[config.mk]
export PLATFORM = asap7
export DESIGN_NAME = bus_responder
export DESIGN_NICKNAME = d
export VERILOG_FILES = /design/src/rtl/bus_responder.sv
export SDC_FILE = /design/constraint.sdc
export NUM_CORES = 1
export LEC_CHECK = 0
export ABC_AREA = 1
export BUFFER_PORTS_ARGS = -buffer_cell BUFx2_ASAP7_75t_R
export CAP_MARGIN = 20
export CORE_ASPECT_RATIO = 1.75
export CORE_MARGIN = 2
export CORE_UTILIZATION = 54
export CORNER = BC
export DETAILED_ROUTE_END_ITERATION = 12
export PLACE_DENSITY = 0.84
export SETUP_SLACK_MARGIN = 15.0
export SLEW_MARGIN = 5
export SYNTH_ARGS = -nofsm -noshare
export SYNTH_HDL_FRONTEND = slang
export SYNTH_SLANG_ARGS = --single-unit
[constraint.sdc]
# times in ps, capacitances in fF
create_clock -name clk -period 240 [get_ports clk]
set_input_delay 24 -clock clk [delete_from_list [all_inputs] [get_ports clk]]
set_output_delay 24 -clock clk [all_outputs]
set_load 0.5 [all_outputs]
[src/rtl/bus_responder.sv]
// Bus responder: runs one CPU bus command per M-cycle on the byte-wide memory bus (T1..T4 + wait states).
// Latency: 4 clk per M-cycle, plus 1 clk per wait state; m_end, din_valid and bus_err pulse in T4.
// Backpressure: mem_ready low in T3/WAIT stretches the M-cycle (stall=1); WAIT_MAX waits then abort with open-bus data.
//
// Ports:
//   clk, rst                  clock, synchronous active-high reset
//   bus_opcode, addr, dout    command, address and write data from the control unit (sampled in T1)
//   next_opcode, din          last byte fetched by IF / read by READ (updated entering T4)
//   din_valid, m_end, bus_err T4 pulses: READ data valid, M-cycle end, timed-out cycle
//   stall                     high while in wait states
//   mem_addr, mem_wdata       external address / write data, held from T2 until the next T2
//   mem_rd, mem_wr            external strobes, T2 through the ready-accept clk
//   mem_rdata, mem_ready      external read data and acknowledge (sampled only in T3/WAIT)

package cpu_pkg;
  typedef enum logic [1:0] {
    BUS_IDLE  = 2'd0,
    BUS_IF    = 2'd1,
    BUS_READ  = 2'd2,
    BUS_WRITE = 2'd3
  } bus_opcode_t;
endpackage

module bus_responder
  import cpu_pkg::*;
#(
  parameter int         T_PER_M  = 4,
  parameter int         WAIT_MAX = 15,
  parameter logic [7:0] OPEN_BUS = 8'hFF
) (
  input  logic              clk,
  input  logic              rst,
  input  bus_opcode_t       bus_opcode,
  input  logic [15:0]       addr,
  input  logic [7:0]        dout,
  output logic [7:0]        next_opcode,
  output logic [7:0]        din,
  output logic              din_valid,
  output logic              m_end,
  output logic              stall,
  output logic              bus_err,
  output logic [15:0]       mem_addr,
  output logic [7:0]        mem_wdata,
  output logic              mem_rd,
  output logic              mem_wr,
  input  logic [7:0]        mem_rdata,
  input  logic              mem_ready
);

  // The T-state sequence is hard-wired; refuse any other configuration at elaboration.
  if (T_PER_M != 4 || WAIT_MAX < 1 || WAIT_MAX > 255) begin : g_bad_params
    $error("bus_responder: T_PER_M must be 4 and WAIT_MAX must be 1..255");
  end

  typedef enum logic [2:0] {
    S_T1   = 3'd0,
    S_T2   = 3'd1,
    S_T3   = 3'd2,
    S_WAIT = 3'd3,
    S_T4   = 3'd4
  } state_t;

  localparam logic [7:0] WAIT_LAST = 8'(WAIT_MAX);

  state_t      state;
  bus_opcode_t cmd_q;
  logic [7:0]  wait_cnt;

  // Completion decision for the T3/WAIT clk: whether this edge leaves for T4,
  // whether it is a timeout, and which byte gets delivered.
  logic       done;
  logic       timeout;
  logic [7:0] cap_dat;

  always_comb begin
    done    = 1'b0;
    timeout = 1'b0;
    cap_dat = mem_rdata;
    case (state)
      S_T3: begin
        // IDLE never waits: the bus is not being used, so ready is irrelevant.
        done = (cmd_q == BUS_IDLE) || mem_ready;
      end
      S_WAIT: begin
        if (mem_ready) begin
          done = 1'b1;
        end else if (wait_cnt == WAIT_LAST) begin
          done    = 1'b1;
          timeout = 1'b1;
          cap_dat = OPEN_BUS;
        end
      end
      default: begin
        done = 1'b0;
      end
    endcase
  end

  // Single registered FSM. All outputs are registers so they change only on
  // clk edges; T4 pulses are set on the edge that enters T4, so din/next_opcode
  // already carry the new byte while din_valid/m_end are high.
  always_ff @(posedge clk) begin
    if (rst) begin
      state       <= S_T1;
      cmd_q       <= BUS_IDLE;
      wait_cnt    <= 8'd0;
      next_opcode <= 8'h00;
      din         <= 8'h00;
      din_valid   <= 1'b0;
      m_end       <= 1'b0;
      stall       <= 1'b0;
      bus_err     <= 1'b0;
      mem_addr    <= 16'h0000;
      mem_wdata   <= 8'h00;
      mem_rd      <= 1'b0;
      mem_wr      <= 1'b0;
    end else begin
      din_valid <= 1'b0;
      m_end     <= 1'b0;
      bus_err   <= 1'b0;

      case (state)
        S_T1: begin
          // Command, address and data are taken here only; later changes on
          // the CPU side cannot disturb a running M-cycle. Loading the bus
          // registers now makes them visible from T2 onwards.
          cmd_q     <= bus_opcode;
          mem_addr  <= addr;
          mem_wdata <= dout;
          mem_rd    <= (bus_opcode == BUS_IF) || (bus_opcode == BUS_READ);
          mem_wr    <= (bus_opcode == BUS_WRITE);
          wait_cnt  <= 8'd0;
          state     <= S_T2;
        end

        S_T2: begin
          state <= S_T3;
        end

        S_T3, S_WAIT: begin
          if (done) begin
            state    <= S_T4;
            mem_rd   <= 1'b0;
            mem_wr   <= 1'b0;
            stall    <= 1'b0;
            m_end    <= 1'b1;
            bus_err  <= timeout;
            wait_cnt <= 8'd0;
            case (cmd_q)
              BUS_IF:   next_opcode <= cap_dat;
              BUS_READ: begin
                din       <= cap_dat;
                din_valid <= 1'b1;
              end
              default: begin
                // WRITE/IDLE deliver no data; a timed-out WRITE only flags bus_err.
              end
            endcase
          end else if (state == S_T3) begin
            state    <= S_WAIT;
            stall    <= 1'b1;
            wait_cnt <= 8'd1;
          end else begin
            wait_cnt <= wait_cnt + 8'd1;
          end
        end

        S_T4: begin
          state <= S_T1;
        end

        default: begin
          state <= S_T1;
        end
      endcase
    end
  end

endmodule

**Word-level counts from Yosys, hierarchy flattened**

Cells that the tools add are included.

- $add $sub $neg: 1
- Eq/ne operators: 11
- Multiplexer cells: 19
- Bitwise operators: 3
- Reductions and logical operators: 14

Operators by type and width:

| operator | number |
|---|---|
| 8-bit 2-to-1 mux | 5 |
| 8-bit case mux with 2 select lines | 1 |
| 3-bit case mux with 3 select lines | 1 |
| 8-bit by 1-bit adder with 8-bit output (second input constant) | 1 |
| 8-bit by 4-bit == test with 1-bit output (second input constant) | 1 |
| 1-bit 2-to-1 mux | 7 |
| 2-bit == test (second input constant) | 3 |
| 3-bit by 2-bit == test with 1-bit output (second input constant) | 2 |
| 3-bit 2-to-1 mux | 2 |
| 1-bit case mux with 2 select lines | 3 |
| 3-bit AND reduction | 2 |
| 5-bit OR reduction | 1 |
| 2-bit by 1-bit == test with 1-bit output (second input constant) | 2 |
| 2-bit AND reduction | 2 |
| 2-bit nonzero test | 2 |
| 2-bit OR reduction | 2 |
| 3-bit by 1-bit == test with 1-bit output (second input constant) | 1 |
| 3-bit zero test | 1 |
| 3-bit inequality test (second input constant) | 1 |
| 1-bit NOT | 3 |
| 3-bit OR reduction | 1 |
| 2-bit zero test | 1 |
| 1-bit logical OR | 2 |
| 2-bit inequality test (second input constant) | 1 |

- Flip-flop bits (word level): 59
- Bits of input ports: 37

**Depth between registers and ports, before layout**

Gate-level depths: netlist of run 1.

- Depth after elaboration: 6
- Depth in mapped cells: 10
- Gate-level depth less buffers: 9

**Worst setup path before layout of run 1**

Ideal clock, no wire load.

- Path type: reg2reg
- Start point: register state[2]
- End point: register din[2]
- Library setup time: 15.4 ps
- Data arrival time: 177.3 ps
- Required time: 224.6 ps
- Slack: 47.3 ps
- Stages on the path, launching flop included: 11
- Buffers on the path: 1
- Period minus slack after synthesis: 192.7 ps
- Path through: DFFHQNx1 INVx4 NOR2x2 NAND2x2 NOR2x2 INVx2 OAI21x1 NAND2x2 BUFx12f OAI21x1 NOR2x2

- Cells in the longest elaborated chain, start to end: 3

Ends and longest elaborated chain:

| what | line | RTL |
|---|---|---|
| from (decl) | 65 | `state_t state;` |
| from (signal assigned) | 104 | `state <= S_T1;` |
| from (signal assigned) | 133 | `state <= S_T2;` |
| from (signal assigned) | 137 | `state <= S_T3;` |
| 3-bit by 2-bit == test with 1-bit output | 79, 122 |  |
| 1-bit case mux with 2 select lines / 2-bit OR reduction (equally long branches) | 79, 122 |  |
| 3-bit AND reduction (no line) | - |  |
| to (signal assigned) | 152 | `din <= cap_dat;` |
| to (decl) | 37 | `output logic [7:0] din,` |

Parallel ways exist; a longest one is shown, timed or not.
A chain may end at the register's enable or synchronous reset.

**Worst setup path in the final report of run 1**

- Start point: register state[2]
- End point: register din[0]

The elaborated chain is that of the path after synthesis.

==> impl_metrics.tcl, run 1 <==
set metrics [dict create \
    path_max_fanout 17 \
    setup_total_negative_slack_ps 0 \
    vias 2866 \
    final-max-slew-violation-count 0 \
    m3WireLength_um 379 \
    final.period_utilization_pct 84.94 \
    max_cap_violations 0 \
    synth.ff_latch_count 59 \
    yosys.area.top_type "DFFHQNx1" \
    ir_worst_vdd_v 0.007010 \
    avgRoutedWirePerCell_um 1.553 \
    fmax_mhz 4906 \
    synthesis.nets 362 \
    drive_gt1_share_pct 52.39 \
    layout_commonest_cell "BUFx2" \
    post-route-drc-count 0 \
    seq_area_frac_synth_pct 42.20 \
    critPathLaunch "state[2]$_SDFFE_PP0P_" \
    arrival_time_at_the_worst_endpoint_ps 240 \
    setup_repair_after_global_routing_missed_its_margin "false" \
    post_synth_cell_types 26 \
    routed_via_density 5.501 \
    hold_violations 0 \
    slew_headroom_pct 70.02 \
    timing.hold.ws_ps 4.987 \
    first_pass_iteration_count_of_the_detailed_router 4 \
    hold_class "input port to register" \
    worstSetupEndpointType "register" \
    root_buffer "BUFx4" \
    antenna_cells_inserted 0 \
    post_synth_inst_count 325 \
    worst_r2r_startpoint "state[2]$_SDFFE_PP0P_" \
    clock_transition_at_the_registers_of_the_reported_paths_ps 15 \
    crit_type "register to register" \
    floorplan.die_area_um2 163.7 \
    cellLeakagePower_uw 0.03032 \
    first_global_vias 2888 \
    io_buffer_count 82 \
    postCtsResizedCells 0 \
    floorplan.io_pins 83 \
    post-cts-setup-buffer-count 0 \
    number_of_cts_inserted_buffers 9 \
    globalRouteTotalUtil_pct 6.294 \
    clock_path_buffers 2 \
    detail_route.wirelength_um 809 \
    setup_violations 0 \
    postRouteAntennaNets 0 \
    pwr_density_nw_per_um2 29820 \
    syn_area_um2 40.77 \
    fin_nets 472 \
    yosysTopAreaCellShare_pct 42.20 \
    critical_path.startpoint_type "register" \
    post-place-cells 480 \
    clk_latency_ps 45 \
    die_width_um 10.57 \
    cts_tree "built" \
    globalRouteOverflowTotal 0 \
    dr.first_iter.drc_count 36 \
    post-route-cell-area_um2 51.72 \
    globalplace.congestion 0.5262 \
    finalWorstPathRequiredPeriod_ps 203.8 \
    effective_utilization_at_floorplan_pct 56.83 \
    fill_cells 353 \
    wire_length_of_the_first_global_routing_pass_mm 1.352 \
    std_cell_rows 41 \
    grt_max_degree 43 \
    cts.sinks 59 \
    cts_htree_levels 3 \
    hpwlAfterDp_um 619.7 \
    drt-m2-wl_um 291 \
    synth.top_cells.by_area "DFFHQNx1 (42%), OA21x2 (15%), OAI21x1 (8.6%)" \
    synth.yosys.warnings 1 \
    outcome "complete, no violations" \
    tightestPinTransition_ps 95.92 \
    worstPathRequired_ps 276 \
    final_cell_mix "BUFx2 (109), INVx1 (70), OA21x2 (59), DFFHQNx1 (59), OAI21x1 (30)" \
    fin_util_pct 72.09 \
    finClkSkew_ps 3.110 \
    syn_area_per_cell_um2 0.1254 \
    final_cells 521 \
    worst_hold_startpoint "addr[10]" \
    syn2layout_area_growth_pct 26.86 \
    chipHeight_um 15.49 \
    detailroute.wirelength.m4_um 107 \
    area_after_detailed_placement_um2 48.29 \
    placeableCoreArea_um2 71.73 \
]
## critical path, stage by stage (launching register included)
cell      delay [ps]
DFFHQNx1          49
INVx4             11
NOR2x2            15
NAND2x2           13
NOR2x2            13
INVx2              7
OAI21x1           20
NAND2x2           36
OAI21x1           16
NOR2x2             9
## layer usage
layer / vias up / GRT usage (%) / part of all wire (%)
M1: 1222 / - / -
M6: 0 / 0 / 0
M5: 0 / 2.450 / 3.7
M4: 39 / 4.868 / 13
M3: 147 / 12.05 / 47
M2: 1458 / 11.67 / 36
M7: - / 0 / 0
## metrics by stage
step / total power [uW] / worst slack [ps]
after floorplan: 1134 / 47.33
after global placement: 1272 / 40.29
after detailed placement: 1279 / 36.39
after CTS: 1549 / 38.76
after global routing: 1598 / 28.97
final: 1542 / 36.16
## logic make-up (layout without fill, tap and decap cells)
family                 after synthesis  after routing  share of synthesized area [%]
XOR/XNOR                             1              1                         0.3934
AND/OR/NAND/NOR                     80             80                          20.42
AO/OA/AOI/OAI                       99             99                          25.97
buffers and inverters               86            200                          11.02
flip-flops                          59             59                          42.20
## Yosys cell counts, drive strengths merged
master,count
AND2,20
AND3,6
AND4,1
AO21,4
AOI21,5
BUF,12
DFFHQN,59
INV,74
NAND2,14
NOR2,36
NOR3,1
OA21,59
OA211,1
OAI21,30
OR2,1
OR4,1
XNOR2,1
## area by class of cell
cell class | count | area (um^2) | share of cell area [%]
clock inverters | 1 | 0.07290 | 0.1410
clock buffers | 14 | 1.458 | 2.819
repair buffers | 111 | 8.194 | 15.84
inverters | 74 | 3.324 | 6.428
multi-input cells | 180 | 19.07 | 36.88
well taps | 82 | 2.391 | 4.624
flip-flops and latches | 59 | 17.20 | 33.27
## power by group
group	switching (uW)	internal [uW]
Combinational	332	334
Sequential	49.0	558
Clock	133	136
## flip-flops by register name (all words and copies together), names as in the netlist, 2 cells and up
signal	count
mem_addr	16
wait_cnt	8
din	8
state	3
cmd_q	2
mem_wdata	8
next_opcode	8
## path summary, 6_finish.rpt
path                                      end  slack (ps)  depth (start not counted)
hold reg to reg   next_opcode[5]$_SDFFE_PP0P_          49                          2
setup reg to reg          din[0]$_SDFFE_PP0P_          36                          9
hold / removal      mem_addr[10]$_SDFFE_PP0P_           5                          3
setup / recovery          din[0]$_SDFFE_PP0P_          36                          9
## what timing repair did
action	CTS	global route
hold endpoints to repair	30	0
hold buffers	26	0
setup endpoints to repair	0	0
Note: power is estimated with default switching activity, not from simulation.
==> inputs of run 2 (changes only) <==
Settings changed: ABC_AREA 1 to 0, CORE_UTILIZATION 54 to 53, PLACE_DENSITY 0.84 to 0.83.
Clock period 240 ps to 210 ps, I/O delays scaled along.
==> run 2 against run 1 <==
  * Sequential power grew 2%
  * Critical endpoint is now din[7]$_SDFFE_PP0P_
  * Largest cell class is now flip-flops and latches
  * Critical path type unchanged
  * Clock skew down 0.84 ps
  * Clock-buffer cell count up 1
==> impl_metrics.tcl, run 2 <==
set metrics [dict create \
    seq_area_frac_synth_pct 44.82 \
    syn2layout_area_growth_pct 31.41 \
    hold_violations 0 \
    avgRoutedWirePerCell_um 1.713 \
    die_width_um 10.43 \
    post_synth_cell_types 29 \
    sequentialPowerShare_pct 39.8 \
    globalRouteOverflowTotal 0 \
    share_comb_of_total_power_pct 32.5 \
    antenna_cells_inserted 0 \
    final.period_utilization_pct 89.22 \
    final-max-slew-violation-count 0 \
    synth.top_cells.by_area "DFFHQNx1 (45%), OA211x2 (9.4%), AOI211x1 (7.3%)" \
    wire_length_of_the_first_global_routing_pass_mm 1.341 \
    root_buffer "BUFx4" \
    io_buffer_count 82 \
    dr.first_iter.drc_count 83 \
    slew_headroom_pct 80.49 \
    std_cell_rows 41 \
    globalRouteTotalUtil_pct 6.455 \
    setup_violations 0 \
    worstReg2RegEnd "din[7]$_SDFFE_PP0P_" \
    cellLeakagePower_uw 0.02902 \
    p_switching_uw 468.6 \
    ir_worst_vdd_v 0.008632 \
    sequential_cell_area_um2 17.20 \
    post_synth_inst_count 290 \
    worst_r2r_startpoint "wait_cnt[1]$_SDFFE_PP0P_" \
    outcome "complete, no violations" \
    critical_path.startpoint_type "register" \
    cts_htree_levels 3 \
    final_cell_mix "BUFx2 (108), DFFHQNx1 (59), INVx1 (58)" \
    layout_commonest_cell "BUFx2" \
    drive_gt1_share_pct 46.06 \
    crit_type "register to register" \
    yosysTopAreaCellShare_pct 44.82 \
    pwr_density_nw_per_um2 30850 \
    post-cts-setup-buffer-count 0 \
    max_cap_violations 0 \
    worst_hold_startpoint "mem_rdata[7]" \
    hpwlAfterDp_um 637.9 \
    chipHeight_um 15.26 \
    fin_nets 438 \
    post_synth_most_frequent_cells "DFFHQNx1 (59), INVx1 (59), NAND2x1 (32)" \
    p_int_uw 1088 \
    p_clk_share_pct 27.7 \
    setup_total_negative_slack_ps 0 \
    post-route-drc-count 0 \
    finClkSkew_ps 2.268 \
    fmax_mhz 5337 \
    effective_utilization_at_floorplan_pct 54.42 \
    multi_input_gate_area_um2 17.00 \
    clock_transition_at_the_registers_of_the_reported_paths_ps 15 \
    detail_route.wirelength_um 836 \
    hold_class "input port to register" \
    cts.sinks 59 \
    syn_area_per_cell_um2 0.1324 \
    synth_flop_cell "DFFHQNx1" \
    post-route-cell-area_um2 50.45 \
    path_max_fanout 8 \
    largest-register "mem_addr" \
    tightestPinTransition_ps 62.43 \
    fin_util_pct 71.52 \
    synthArstFlopShare_pct 0 \
    fill_cells 362 \
    flip_flop_count_of_the_largest_register_after_layout 16 \
    clk_latency_ps 45 \
    clock_path_buffers 2 \
    setup_repair_after_global_routing_missed_its_margin "false" \
    area_after_detailed_placement_um2 46.26 \
    floorplan.die_area_um2 159.2 \
    yosys.area.top_type "DFFHQNx1" \
    placeableCoreArea_um2 70.54 \
    grt_max_degree 25 \
    cts_tree "built" \
    number_of_cts_inserted_buffers 9 \
    worstSetupEndpointType "register" \
    r2r_cells 5 \
    switching_share_pct 30.11 \
    vias 2930 \
    worst_hold_path.endpoint "next_opcode[7]$_SDFFE_PP0P_" \
    floorplan.io_pins 83 \
    synth.ff_latch_count 59 \
    hold_depth 4 \
    critPathLaunch "wait_cnt[1]$_SDFFE_PP0P_" \
    globalplace.congestion 0.5417 \
    first_global_vias 2896 \
    synth.yosys.warnings 1 \
    arrival_time_at_the_worst_endpoint_ps 220 \
    first_pass_iteration_count_of_the_detailed_router 3 \
    worstPathRequired_ps 242 \
    synthesis.nets 327 \
    postRouteAntennaNets 0 \
    routed_via_density 6.004 \
    syn_area_um2 38.39 \
    setup.reg_to_reg.worst_slack_ps 23 \
    finalWorstPathRequiredPeriod_ps 187.4 \
]
-- run 2: changes by cell type after synthesis, moves of 5 or more --
cell	delta
OA21x2	-53
OA211x2	+30
OAI21x1	-28
NAND2x1	+22
NOR2x1	-18
AOI211x1	+16
NOR2x2	-13
AND2x2	-12
INVx1	-11
AND3x1	+10
AND4x1	+10
BUFx2	+5
OR4x1	+5
-- run 2: worst max-delay path by stage --
stage               depth (start not counted)                           to  slack (ps)
finish                                      5          din[7]$_SDFFE_PP0P_          23
detailed placement                          5  next_opcode[0]$_SDFFE_PP0P_          15
global route                                5          din[7]$_SDFFE_PP0P_          19
CTS                                         5          din[7]$_SDFFE_PP0P_          18
floorplan                                   6     wait_cnt[7]$_SDFFE_PP0P_          17
global placement                            5     wait_cnt[3]$_SDFFE_PP0P_          18
-- run 2: final cells by class --
| cell class | instances | share of cell area (%) |
|---|---|---|
| timing repair buffer | 118 | 17.57 |
| clock buffer | 15 | 4.364 |
| multi-input combinational | 152 | 33.70 |
| tap | 82 | 4.740 |
| clock inverter | 1 | 0.1445 |
| sequential | 59 | 34.10 |
| inverter | 61 | 5.376 |
-- run 2: logic make-up after synthesis --
kind of cell    after synthesis  synth area share, %
simple gates                 84                21.15
buf+inv                      79                10.94
compound gates               66                22.26
flops                        59                44.82
xor+xnor                      2               0.8355
-- run 2: per-layer routing --
layer | track usage [%] | vias to the layer above | share of wire [%] | wire length [um]
M1 | - | 1196 | - | -
M2 | 12.17 | 1510 | 36 | 300
M3 | 13.09 | 171 | 48 | 399
M4 | 2.765 | 53 | 8.4 | 70
M5 | 3.594 | 0 | 7.9 | 66
M6 | 0 | 0 | 0 | 0
M7 | 0 | - | 0 | 0
-- run 2: metrics by stage --
stage	cells	setup WS (ps)	total power [uW]	hold WS, ps
6_report	488	22.64	1556	4.833
5_1_grt	488	18.63	1603	3.106
3_5_place_dp	446	14.73	1131	40.28
2_1_floorplan	290	17.02	1003	25.75
4_1_cts	488	18.06	1564	3.382
3_3_place_gp	446	18.29	1124	40.40
-- run 2: what timing repair did --
item                                    4_1_cts  5_1_grt
endpoints found under the setup margin        0       14
hold endpoints to repair                     26        0
resized for setup                             0        1
hold buffers                                 26        0
-- run 2: power by group through the flow --
stage | Combinational (uW) | Clock, uW | Sequential (uW)
2_1_floorplan | 373 | 0 | 630
3_3_place_gp | 491 | 0 | 633
3_5_place_dp | 497 | 0 | 634
4_1_cts | 510 | 434 | 620
5_1_grt | 534 | 446 | 624
6_report | 506 | 431 | 619
-- run 2: worst max-delay path, stage by stage, from the launching register on --
cell,delay [ps]
DFFHQNx1,46
OR4x2,47
NOR3x2,14
AO32x2,32
NAND2x2,19
AOI211x1,13
